==> src/rtl/ctr_pkg.sv <==
// Shared constants and helpers for the counter/timer primitives.
package ctr_pkg;

  // Direction encoding for up_dn.
  localparam logic CTR_DN = 1'b0;
  localparam logic CTR_UP = 1'b1;

  // Bits needed to hold values 0..value-1 (at least 1 bit).
  function automatic int clog2(input int value);
    int bits;
    int rem;
    bits = 0;
    rem  = value - 1;
    for (int i = 0; i < 32; i++) begin
      if (rem > 0) begin
        bits = bits + 1;
        rem  = rem >> 1;
      end
    end
    return (bits < 1) ? 1 : bits;
  endfunction

endpackage

==> src/rtl/tick_gen.sv <==
// Prescaler: emits one tick every PRESCALE enabled cycles.
// clr restarts the phase. With en low the phase is held.
module tick_gen
  import ctr_pkg::*;
#(
  parameter int PRESCALE = 1
) (
  input  logic clk,
  input  logic reset,
  input  logic en,
  input  logic clr,
  output logic tick
);

  localparam int PW = clog2(PRESCALE);
  localparam logic [PW-1:0] PRE_LAST = PW'(PRESCALE - 1);

  generate
    if (PRESCALE < 1) begin : g_bad_prescale
      $error("tick_gen: PRESCALE must be >= 1");
    end
  endgenerate

  logic [PW-1:0] r_pre;
  logic          w_tick;

  assign w_tick = en & (r_pre == PRE_LAST);
  assign tick   = w_tick;

  // Phase accumulator: clear on reset/clr, wrap on tick, hold when disabled.
  always_ff @(posedge clk) begin
    if (reset || clr) begin
      r_pre <= '0;
    end else if (w_tick) begin
      r_pre <= '0;
    end else if (en) begin
      r_pre <= r_pre + 1'b1;
    end
  end

endmodule

==> src/rtl/mod_updown_counter.sv <==
// Modulo-MODULUS up/down counter with enable, parallel load,
// prescaler, wrap/saturate mode and tc/wrap/step flags.
module mod_updown_counter
  import ctr_pkg::*;
#(
  parameter int WIDTH    = 4,
  parameter int MODULUS  = 16,
  parameter int PRESCALE = 1,
  parameter int SATURATE = 0
) (
  input  logic             clk,
  input  logic             reset,
  input  logic             en,
  input  logic             up_dn,
  input  logic             load,
  input  logic [WIDTH-1:0] load_val,
  output logic [WIDTH-1:0] count,
  output logic             tc,
  output logic             wrap,
  output logic             step
);

  generate
    if (MODULUS < 2 || MODULUS > (2 ** WIDTH)) begin : g_bad_modulus
      $error("mod_updown_counter: MODULUS must satisfy 2 <= MODULUS <= 2**WIDTH");
    end
  endgenerate

  localparam logic [WIDTH-1:0] CNT_MAX = WIDTH'(MODULUS - 1);

  logic [WIDTH-1:0] r_count;
  logic             r_wrap;
  logic             r_step;

  logic             w_tick;
  logic             w_at_max;
  logic             w_at_min;
  logic             w_hit;
  logic [WIDTH-1:0] w_load_clamped;
  logic [WIDTH-1:0] w_step_val;

  tick_gen #(
    .PRESCALE(PRESCALE)
  ) u_tick_gen (
    .clk  (clk),
    .reset(reset),
    .en   (en),
    .clr  (load),
    .tick (w_tick)
  );

  assign w_at_max       = (r_count == CNT_MAX);
  assign w_at_min       = (r_count == '0);
  assign w_hit          = (up_dn == CTR_UP) ? w_at_max : w_at_min;
  assign w_load_clamped = (load_val > CNT_MAX) ? CNT_MAX : load_val;

  // Next value for a step; the limit is tested before add/sub so the
  // arithmetic never leaves 0..MODULUS-1 (covers MODULUS == 2**WIDTH too).
  always_comb begin
    w_step_val = r_count;
    if (up_dn == CTR_UP) begin
      if (w_at_max) begin
        w_step_val = (SATURATE != 0) ? r_count : '0;
      end else begin
        w_step_val = r_count + 1'b1;
      end
    end else begin
      if (w_at_min) begin
        w_step_val = (SATURATE != 0) ? r_count : CNT_MAX;
      end else begin
        w_step_val = r_count - 1'b1;
      end
    end
  end

  // Count and flag registers: reset > load > step > hold.
  always_ff @(posedge clk) begin
    if (reset) begin
      r_count <= '0;
      r_wrap  <= 1'b0;
      r_step  <= 1'b0;
    end else if (load) begin
      r_count <= w_load_clamped;
      r_wrap  <= 1'b0;
      r_step  <= 1'b0;
    end else if (w_tick) begin
      r_count <= w_step_val;
      r_wrap  <= w_hit;
      r_step  <= 1'b1;
    end else begin
      r_wrap  <= 1'b0;
      r_step  <= 1'b0;
    end
  end

  assign count = r_count;
  assign wrap  = r_wrap;
  assign step  = r_step;
  assign tc    = ((up_dn == CTR_UP) & w_at_max) | ((up_dn == CTR_DN) & w_at_min);

endmodule

==> config.mk <==
export PLATFORM = asap7
export DESIGN_NAME = mod_updown_counter
export DESIGN_NICKNAME = d
export VERILOG_FILES = /design/src/rtl/ctr_pkg.sv /design/src/rtl/tick_gen.sv /design/src/rtl/mod_updown_counter.sv
export SDC_FILE = /design/constraint.sdc
export NUM_CORES = 1
export LEC_CHECK = 0
export BUFFER_PORTS_ARGS = -buffer_cell BUFx2_ASAP7_75t_R
export CAP_MARGIN = 20
export CORE_AREA = 2 2 6.1 6.3
export CORNER = TC
export DETAILED_ROUTE_END_ITERATION = 16
export DIE_AREA = 0 0 8.1 8.3
export PLACE_DENSITY = 0.74
export SLEW_MARGIN = 20
export SYNTH_ARGS = -nofsm -noshare
export SYNTH_HDL_FRONTEND = slang
export SYNTH_SLANG_ARGS = --single-unit
==> constraint.sdc <==
# times in ps, capacitances in fF
create_clock -name clk -period 214 [get_ports clk]
set_input_delay 32.1 -clock clk [delete_from_list [all_inputs] [get_ports clk]]
set_output_delay 32.1 -clock clk [all_outputs]
set_load 1 [all_outputs]
; ---- After elaboration in Yosys (flattened, before gate mapping)
; Cells that the tools add are included.
[totals]
regBits = 7
out_inout_bits = 7
wordCells = 28
[classes]
n_addsub = 3
eq_ne = 1
muxes = 7
bitwise_logic = 7
reduce_logical = 6
[ops]
columns = op, n
row1 = $mux 4, 5
row2 = $add 4x1->4 const B, 1
row3 = $eq 4x4->1 const B, 1
row4 = $logic_not 4->1, 1
row5 = $reduce_or 2->1, 2
row6 = $sub 4x1->4 const B, 1
row7 = $and 1x1->1, 3
row8 = $not 1->1, 3
row9 = $reduce_or 3->1, 1
row10 = $mux 1, 2
row11 = $reduce_bool 2->1, 1
row12 = $add 1x1->1 const B, 1
row13 = $logic_or 1x1->1, 1
row14 = $or 1x1->1, 1

; ---- Longest topological paths before layout
; Gate-level depths: netlist of the first run.
[depth]
word_depth = 5
depth_mapped = 5

; ---- By module
; From an unflattened synthesis of the first run, not the netlist that was laid out.
[unflattened]
hier_cells = 52
hier_area_um2 = 6.226
[modules_own_cells]
columns = mod, instances, cells_per_inst, area_each_um2, seq_area_each_um2
row1 = mod_updown_counter, 1, 48, 5.686, 1.750
row2 = tick_gen, 1, 4, 0.539, 0.292

; ---- Least setup slack after synthesis of the first run
; Ideal clock, no wire load.
[synth_path]
path_kind = reg-to-reg
start = reg r_count[0], in the netlist count[0]
end = reg r_count[3], in the netlist count[3]
setup_time_ps = 21.3
t_arrival_ps = 171.9
required_ps = 192.7
path_slack_ps = 20.8
path_stages_with_launch = 5
path_buffers = 0
period_less_slack_ps = 193.2
cell_sequence = DFFHQNx1 -> INVx2 -> AND4x1 -> OR5x1 -> NAND3x1
[synth_between]
elab_chain_cells = 5
word_cells_on_any_way = 9
classes_between = add/sub: 2 / eq/ne: 1 / mux: 5 / reduce/logical: 1
[synth_lines]
columns = element, line_no
row1 = start: declaration, mod_updown_counter.sv:31  ; logic [WIDTH-1:0] r_count;
row2 = start signal: assignment, mod_updown_counter.sv:83  ; r_count <= w_load_clamped;
row3 = start signal: assignment, mod_updown_counter.sv:87  ; r_count <= w_step_val;
row4 = "$sub 4x1->4, or another cell as far along", mod_updown_counter.sv:71  ; w_step_val = r_count - 1'b1;
row5 = $mux 4 (on tied branches), "mod_updown_counter.sv:68, mod_updown_counter.sv:62"
row6 = $mux 4 *, mod_updown_counter.sv:61  ; if (up_dn == CTR_UP) begin
row7 = $mux 4 *, mod_updown_counter.sv:86  ; end else if (w_tick) begin
row8 = $mux 4 *, mod_updown_counter.sv:82  ; end else if (load) begin
; Mark *: on every way between the ends. The rest lies on a longest branch, timed or not. The select of a mux whose other input is x is not followed.
; A chain may end at the register's enable or synchronous reset.

; ---- Final worst setup path of the first run
[layout_path]
start = reg r_count[2], in the netlist count[2]
end = out tc
[layout_between]
elab_chain_cells = 3
word_cells_on_any_way = 5
classes_between = eq/ne: 1 / bitwise: 3 / reduce/logical: 1
[layout_lines]
columns = element, line_no
row1 = $eq 4x4->1 or $logic_not 4->1 (tied branches), "mod_updown_counter.sv:52, mod_updown_counter.sv:53"
row2 = $and 1x1->1, mod_updown_counter.sv:99  ; assign tc = ((up_dn == CTR_UP) & w_at_max) | ((up_dn == CTR_DN) & w_at_min);
row3 = $or 1x1->1 *, mod_updown_counter.sv:99
row4 = end: declaration, mod_updown_counter.sv:18  ; output logic tc,
; Mark *: on every way between the ends. The rest lies on a longest branch, timed or not.

==> impl_metrics.yaml, run 1 <==
power_and_ir_drop:
  total_power_w: 0.000111
  peakVddDrop_mv: 2.83
  powerDensity_mw_per_mm2: 12000
  leakagePower_nw: 7.72
detailed_routing:
  finalWirelength_um: 135
  wl_m3_um: 58
  num_vias: 510
  drtIter0Drc: 4
  wl_m2_um: 56
  drc: 0
  route.m4.wl_um: 13
  vias_per_cell: 4.81
  drt-pass1-iter-count: 2
  avgRoutedWirePerCell_um: 1.27
  antenna_left: 0
clocking:
  h-tree-depth: 1
  clock-sinks: 7
  cts_buffers: 3
  insertion_delay_ps: 38
  tritoncts: "done"
  clk_pin_slew_ps: 16
  cts_root_buffer: "BUFx2"
  cts-hold-fix-buffers: 0
  clk_path_buf_depth: 2
floorplan:
  die_w_um: 8.10
  initial_core_util: 0.401
  die_height_um: 8.30
  row_count: 15
  core_um2: 16.2
  die-area_um2: 67.2
  ioPinCount: 16
sta:
  finalCritPeriodShare: 1.07
  fin_skew_ps: 1.96
  drv_slew: 0
  hold_violations: 0
  period_needed_ps: 230
  slew_headroom: 0.857
  finalWorstSetupSlack_ps: -15.5
  tightest_slew_ps: 45.9
  setup_viol: 1
  max_freq_mhz: 4360
  rsz0062_at_grt: "yes"
synth:
  yosysSeqAreaShare: 0.315
  syn_avg_cell_area_um2: 0.125
  synthCells: 52
  synth_nets: 61
  yosys_warnings: 1
  netlist_area_um2: 6.49
  ys_ff_latch: 7
  synth_cell_types: 25
finish:
  areaGrowthSynthToFinish_pct: 42.7
  final_common_cell: "BUFx2"
  multi_input_area_um2: 3.76
  fillCellCount: 81
  fin_cells: 106
  drive_above_1_share: 0.592
  regArea_um2: 2.04
  finalNetCount: 86
  diodes: 0
  layout_common_cells: "18 x BUFx2, 8 x BUFx3, 7 x DFFHQNx1"
  post-route-util: 0.572
  final_area_um2: 9.26
global_routing:
  grt-busiest-layer: "M2"
  grtUsagem2: 0.0534
  use_m4: 0.0198
  gr-total-overflow: 0
  grt_pass1_vias: 499
  grt_pass1_wl_um: 222
  grt_max_degree: 11
  grtUsagem3: 0.0469
  track_usage: 0.0265
outcome:
  violations: "setup timing"
  status: "finished, violations left"
critical_path:
  endpoint_kind: "output port"
  critPathKind: "reg -> out"
  cp.arrival_ps: 197
  startpoint_type: "flip-flop"
  worstPathRequired_ps: 182
  cp_max_fo: 2
placement:
  dpl-instance-area_um2: 8.25
  dp.cells: 96
  gp_congestion: 0.485
  dp.final_hpwl_um: 108
  port_buffers: 15
  place_worst_setup_slack_ps: 17.8
min_path:
  hold_class: "in -> reg"
run:
  cap_violations: 0
cell families after synthesis:
kind of cell	count (synthesis)	share of synthesized area
buffers and inverters	13	0.133
AOI/OAI and AO/OA	7	0.117
DFF	7	0.315
xor gates and xnor gates	3	0.0742
and+or+nand+nor	22	0.362
synthesized netlist by cell type:
| library cell | count | area [um2] |
|---|---|---|
| NOR3x1 | 2 | 0.321 |
| INVx2 | 4 | 0.233 |
| AND5x1 | 1 | 0.117 |
| NOR2x1 | 1 | 0.0875 |
| AND3x2 | 1 | 0.102 |
| AND3x1 | 2 | 0.175 |
| OR4x1 | 2 | 0.204 |
| NAND3x1 | 1 | 0.160 |
| AND4x1 | 3 | 0.306 |
| BUFx6f | 2 | 0.292 |
| INVx1 | 6 | 0.262 |
| OA211x2 | 1 | 0.117 |
| OR3x1 | 3 | 0.262 |
| XOR2x2 | 1 | 0.160 |
| AO32x1 | 1 | 0.117 |
| DFFHQNx1 | 7 | 2.04 |
| INVx3 | 1 | 0.0729 |
| AND2x4 | 1 | 0.146 |
| OAI21x1 | 1 | 0.117 |
| AO21x2 | 1 | 0.102 |
| NAND2x1 | 1 | 0.0875 |
| OR5x1 | 1 | 0.117 |
| OA21x2 | 3 | 0.306 |
| AND2x2 | 3 | 0.262 |
| XNOR2x2 | 2 | 0.321 |
state kept, by name (all words and copies together) (netlist names):
| signal | count |
|---|---|
| count | 4 |
| u_tick_gen.r_pre | 1 |
| step | 1 |
| wrap | 1 |
worst max-delay path, cell delays in order (launching register included):
cell      delay, ps
DFFHQNx1         60
BUFx3            24
AND5x2           39
AO21x2           18
BUFx3            17
report_power, final:
part | switching [W] | total, W | internal [W]
sequential | 0.00000266 | 0.0000445 | 0.0000418
combinational | 0.0000136 | 0.0000323 | 0.0000187
clock | 0.0000154 | 0.0000342 | 0.0000188
through the flow:
step                      TNS [ps]  hold slack [ps]
after floorplan                  0             39.8
after global placement           0             57.4
after detailed placement         0             58.2
after CTS                    -15.7             15.7
after global routing         -20.8             17.0
final                        -15.5             16.3
per-layer routing:
| metal | part of all wire | vias up |
|---|---|---|
| M1 | - | 225 |
| M2 | 0.41 | 253 |
| M3 | 0.43 | 23 |
| M4 | 0.096 | 9 |
| M5 | 0.052 | 0 |
| M6 | 0 | 0 |
| M7 | 0 | - |
final timing paths:
kind | start | end | slack, ps | cells past startpoint
hold / removal | en | u_tick_gen.r_pre | 16 | 3
setup reg to reg | count[0] | count[1] | 7 | 5
hold reg to reg | u_tick_gen.r_pre | u_tick_gen.r_pre | 64 | 2
setup / recovery | count[2] | tc | -16 | 4
layout make-up:
type | instances | share of cell area
Inverter | 11 | 0.0614
Multi-Input combinational cell | 32 | 0.406
Clock buffer | 4 | 0.0315
Timing Repair Buffer | 22 | 0.186
Sequential cell | 7 | 0.220
Tap cell | 30 | 0.0945
repair_timing:
item                                    4_1_cts  5_1_grt
endpoints found under the setup margin        1        1
pin swaps                                     1        1
setup buffers                                 6        0
resized for setup                             1        1
No activity file was read; power rests on OpenSTA's default activity.
==> inputs of run 2 (changes only) <==
--- a/config.mk
+++ b/config.mk
@@ -7,11 +7,13 @@
 export LEC_CHECK = 0
 export BUFFER_PORTS_ARGS = -buffer_cell BUFx2_ASAP7_75t_R
 export CAP_MARGIN = 20
-export CORE_AREA = 2 2 6.1 6.3
+export CELL_PAD_IN_SITES_DETAIL_PLACEMENT = 0
+export CELL_PAD_IN_SITES_GLOBAL_PLACEMENT = 2
+export CORE_MARGIN = 2
+export CORE_UTILIZATION = 30
 export CORNER = TC
 export DETAILED_ROUTE_END_ITERATION = 16
-export DIE_AREA = 0 0 8.1 8.3
-export PLACE_DENSITY = 0.74
+export PLACE_DENSITY = 0.86
 export SLEW_MARGIN = 20
 export SYNTH_ARGS = -nofsm -noshare
 export SYNTH_HDL_FRONTEND = slang
==> impl_metrics.yaml, run 2 (same netlist as run 1, synthesis figures left out) <==
outcome:
  status: "finished, violations left"
  violations: "setup timing"
critical_path:
  cp_top_family: "flip-flops"
  critPathKind: "reg -> out"
  worstPathRequired_ps: 182
  r2r_setup_slack_ps: 19
  cp_max_fo: 5
  critPathSlowestCell: "DFFHQNx1"
  cp_num_buf_inv: 2
  endpoint_kind: "output port"
  setup.worst_path.end: "tc"
  cp.arrival_ps: 197
  startpoint_type: "flip-flop"
  startpoint: "count[2]"
  critical_path_depth: 4
  r2r-start: "count[0]"
  rr_worst_depth: 5
  slowest_delay_ps: 66
  worstReg2RegEnd: "count[1]"
  cp_cell_sequence: "INVx2, AND4x1, AO21x2, BUFx3"
detailed_routing:
  avgRoutedWirePerCell_um: 1.22
  wl_m3_um: 55
  drtIter0Drc: 6
  drc: 0
  wl_m2_um: 51
  finalWirelength_um: 131
  drt-pass1-iter-count: 2
  vias_per_cell: 4.79
  antenna_left: 0
  route.m4.wl_um: 20
  num_vias: 513
global_routing:
  grt_pass1_wl_um: 224
  gr-total-overflow: 0
  track_usage: 0.0235
  grt_pass1_vias: 504
  grt_max_degree: 11
floorplan:
  die_w_um: 8.65
  row_count: 16
  die-area_um2: 74.8
  initial_core_util: 0.327
  die_height_um: 8.65
  core_um2: 19.8
  ioPinCount: 16
clocking:
  clk_path_buf_depth: 2
  clk_pin_slew_ps: 15
  clock-sinks: 7
  tritoncts: "done"
  insertion_delay_ps: 37
  cts_buffers: 3
  cts_root_buffer: "BUFx2"
  h-tree-depth: 1
run:
  cap_violations: 0
sta:
  rsz0062_at_grt: "yes"
  tightest_slew_ps: 46.2
  period_needed_ps: 229
  finalWorstSetupSlack_ps: -15.5
  finalCritPeriodShare: 1.07
  setup_viol: 1
  drv_slew: 0
  slew_headroom: 0.856
  hold_violations: 0
  max_freq_mhz: 4360
  fin_skew_ps: 1.34
finish:
  layout_common_cells: "18 x BUFx2, 7 x DFFHQNx1, 7 x BUFx3"
  largest_reg_flops: 4
  diodes: 0
  finalNetCount: 85
  drive_above_1_share: 0.573
  final_common_cell: "BUFx2"
  areaGrowthSynthToFinish_pct: 39.6
placement:
  dp.final_hpwl_um: 109
  gp_congestion: 0.480
  port_buffers: 15
  place_worst_setup_slack_ps: 16.5
power_and_ir_drop:
  leakagePower_nw: 7.52
  peakVddDrop_mv: 4.45
  powerDensity_mw_per_mm2: 11900
  total_power_w: 0.000108
min_path:
  hold_class: "in -> reg"
[run 2: worst min-delay path: stages]
cell	delay, ps
BUFx2	14
OR4x1	14
INVx1	6
[run 2: area by class of cell]
class | count | area, um2
well taps | 32 | 0.933
inverters | 11 | 0.569
flip-flops and latches | 7 | 2.04
fillers | 115 | 10.8
clock buffers | 4 | 0.292
multi-input cells | 32 | 3.59
repair buffers | 21 | 1.63
[run 2: worst min path at each step]
stage,start,to,slack [ps],cells after the start
after floorplan,en,u_tick_gen.r_pre,40,2
after global placement,en,u_tick_gen.r_pre,58,3
after detailed placement,en,u_tick_gen.r_pre,58,3
after CTS,en,u_tick_gen.r_pre,16,3
after global routing,en,u_tick_gen.r_pre,16,3
final,en,u_tick_gen.r_pre,17,3
[run 2: power breakdown]
group	total (W)	internal, W	switching, W
sequential	0.0000443	0.0000419	0.00000242
clock	0.0000331	0.0000188	0.0000143
combinational	0.0000306	0.0000177	0.0000129
total	0.000108	0.0000784	0.0000296
[run 2: layer usage]
| layer | track usage | up-vias | share of wire |
|---|---|---|---|
| M2 | 0.0460 | 251 | 0.39 |
| M7 | 0 | - | 0 |
| M1 | - | 223 | - |
| M4 | 0.0252 | 8 | 0.15 |
| M6 | 0 | 0 | 0 |
| M3 | 0.0400 | 31 | 0.42 |
| M5 | 0.00543 | 0 | 0.023 |
[run 2: through the flow]
step	hold WS [ps]	setup TNS, ps	instance area, um2	instances	util
floorplan	39.8	0	6.49	52	-
global placement	57.6	0	8.31	98	0.419
detailed placement	57.8	0	8.31	98	0.419
CTS	16.3	-18.5	8.88	105	0.448
global route	16.0	-23.1	9.05	107	0.457
finish	16.7	-15.5	9.05	107	0.457
[run 2: what timing repair did]
| item | 4_1_cts | 5_1_grt |
|---|---|---|
| gates resized for setup | 1 | 0 |
| setup buffers | 3 | 2 |
| hold buffers | 0 | 0 |
| hold endpoints to repair | 0 | 0 |
| setup endpoints to repair | 1 | 1 |
| pin swaps | 2 | 0 |
==> inputs of run 3 (changes only) <==
--- a/config.mk
+++ b/config.mk
@@ -7,10 +7,10 @@
 export LEC_CHECK = 0
 export BUFFER_PORTS_ARGS = -buffer_cell BUFx2_ASAP7_75t_R
 export CAP_MARGIN = 20
-export CELL_PAD_IN_SITES_DETAIL_PLACEMENT = 0
-export CELL_PAD_IN_SITES_GLOBAL_PLACEMENT = 2
+export CELL_PAD_IN_SITES_DETAIL_PLACEMENT = 1
+export CELL_PAD_IN_SITES_GLOBAL_PLACEMENT = 1
 export CORE_MARGIN = 2
-export CORE_UTILIZATION = 30
+export CORE_UTILIZATION = 37
 export CORNER = TC
 export DETAILED_ROUTE_END_ITERATION = 16
 export PLACE_DENSITY = 0.86
==> impl_metrics.yaml, run 3 (same netlist as run 1, synthesis figures left out) <==
outcome:
  status: "finished, violations left"
  violations: "setup timing"
finish:
  drive_above_1_share: 0.562
  layout_common_cells: "18 x BUFx2, 7 x DFFHQNx1, 6 x INVx1"
  fillCellCount: 122
  multi_input_area_um2: 3.59
  final_area_um2: 8.76
  largest_reg_flops: 4
  fin_cells: 101
  finalNetCount: 83
  areaGrowthSynthToFinish_pct: 35.1
  diodes: 0
  regArea_um2: 2.04
  final_common_cell: "BUFx2"
power_and_ir_drop:
  leakagePower_nw: 7.19
  powerDensity_mw_per_mm2: 12400
  peakVddDrop_mv: 4.05
min_path:
  whs_path_depth: 3
  hold_class: "in -> reg"
critical_path:
  cp.arrival_ps: 198
  endpoint_kind: "output port"
  cp_max_fo: 4
  startpoint_type: "flip-flop"
  worstPathRequired_ps: 182
  rr_worst_depth: 5
  critPathKind: "reg -> out"
sta:
  hold_violations: 0
  tightest_slew_ps: 45.6
  period_needed_ps: 230
  max_freq_mhz: 4350
  rsz0062_at_grt: "yes"
  fin_skew_ps: 2.92
  setup_viol: 1
  drv_slew: 0
  slew_headroom: 0.857
  setup-tns-final_ps: -15.7
  finalCritPeriodShare: 1.07
  finalWorstSetupSlack_ps: -15.7
detailed_routing:
  drt-pass1-iter-count: 2
  avgRoutedWirePerCell_um: 1.59
  drc: 0
  num_vias: 518
  antenna_left: 0
  drtIter0Drc: 5
  wl_m2_um: 57
  route.m4.wl_um: 14
  wl_m3_um: 81
  vias_per_cell: 5.13
  finalWirelength_um: 161
placement:
  dp.final_hpwl_um: 131
  dp.cells: 94
  gp_congestion: 0.505
  dpl-instance-area_um2: 8.19
  port_buffers: 15
clocking:
  clk_pin_slew_ps: 17
  insertion_delay_ps: 38
  cts_root_buffer: "BUFx2"
  cts_buffers: 3
  clock-sinks: 7
  h-tree-depth: 1
  tritoncts: "done"
  clk_path_buf_depth: 2
floorplan:
  ioPinCount: 16
  row_count: 14
  die_w_um: 8.19
  die_height_um: 8.19
  core_um2: 15.5
  initial_core_util: 0.418
  die-area_um2: 67.0
global_routing:
  grt_pass1_vias: 534
  track_usage: 0.0317
  grt_pass1_wl_um: 259
  grt_max_degree: 11
  gr-total-overflow: 0
run:
  cap_violations: 0
run 3: cell count changes in the layout (fill, tap and decap cells not counted), sizes merged:
| cell | previous run | this run |
|---|---|---|
| BUF | 25 | 23 |
run 3: path summary, 6_finish.rpt:
| kind | from | end | slack (ps) |
|---|---|---|---|
| worst max-delay path | count[2] | tc | -16 |
| worst min-delay path | en | u_tick_gen.r_pre | 16 |
| worst max register to register | count[0] | count[1] | 9 |
| worst min register to register | u_tick_gen.r_pre | u_tick_gen.r_pre | 66 |
run 3: critical path, stage by stage (launching register included):
cell and delay [ps]:
DFFHQNx1 64, INVx2 16, AND4x1 38, AO21x2 25, BUFx3 17
run 3: report_power, final:
group          leakage (nW)  switching [W]  internal [W]
logic                  5.35      0.0000135     0.0000170
clock network         0.273      0.0000149     0.0000188
registers              1.57     0.00000254     0.0000419
total                  7.19      0.0000310     0.0000777
run 3: timing repair:
action / in CTS / in global routing
setup buffers: 2 / 1
pin swaps: 2 / 0
gates resized for setup: 1 / 0
hold buffers: 0 / 0
endpoints found under the setup margin: 1 / 1
run 3: area by class of cell:
class	count	share of cell area
Inverter	11	0.0649
Multi-Input combinational cell	32	0.409
Sequential cell	7	0.233
Timing Repair Buffer	19	0.166
Clock buffer	4	0.0333
Tap cell	28	0.0932
run 3: per-layer routing:
layer,vias up,part of all wire,GRT usage
M3,21,0.50,0.0669
M2,265,0.35,0.0498
M7,-,0,0
M5,0,0.050,0.0165
M6,0,0,0
M4,13,0.087,0.0224
M1,219,-,-
run 3: metrics by stage:
step,util,worst slack (ps),hold WS [ps],power [W]
6_report,0.565,-15.7,15.8,0.000109
4_1_cts,0.559,-20.4,15.4,0.000108
3_3_place_gp,0.528,19.0,57.5,0.0000731
3_5_place_dp,0.528,15.4,58.9,0.0000736
2_1_floorplan,-,20.8,39.8,0.0000660
5_1_grt,0.565,-22.6,14.4,0.000113
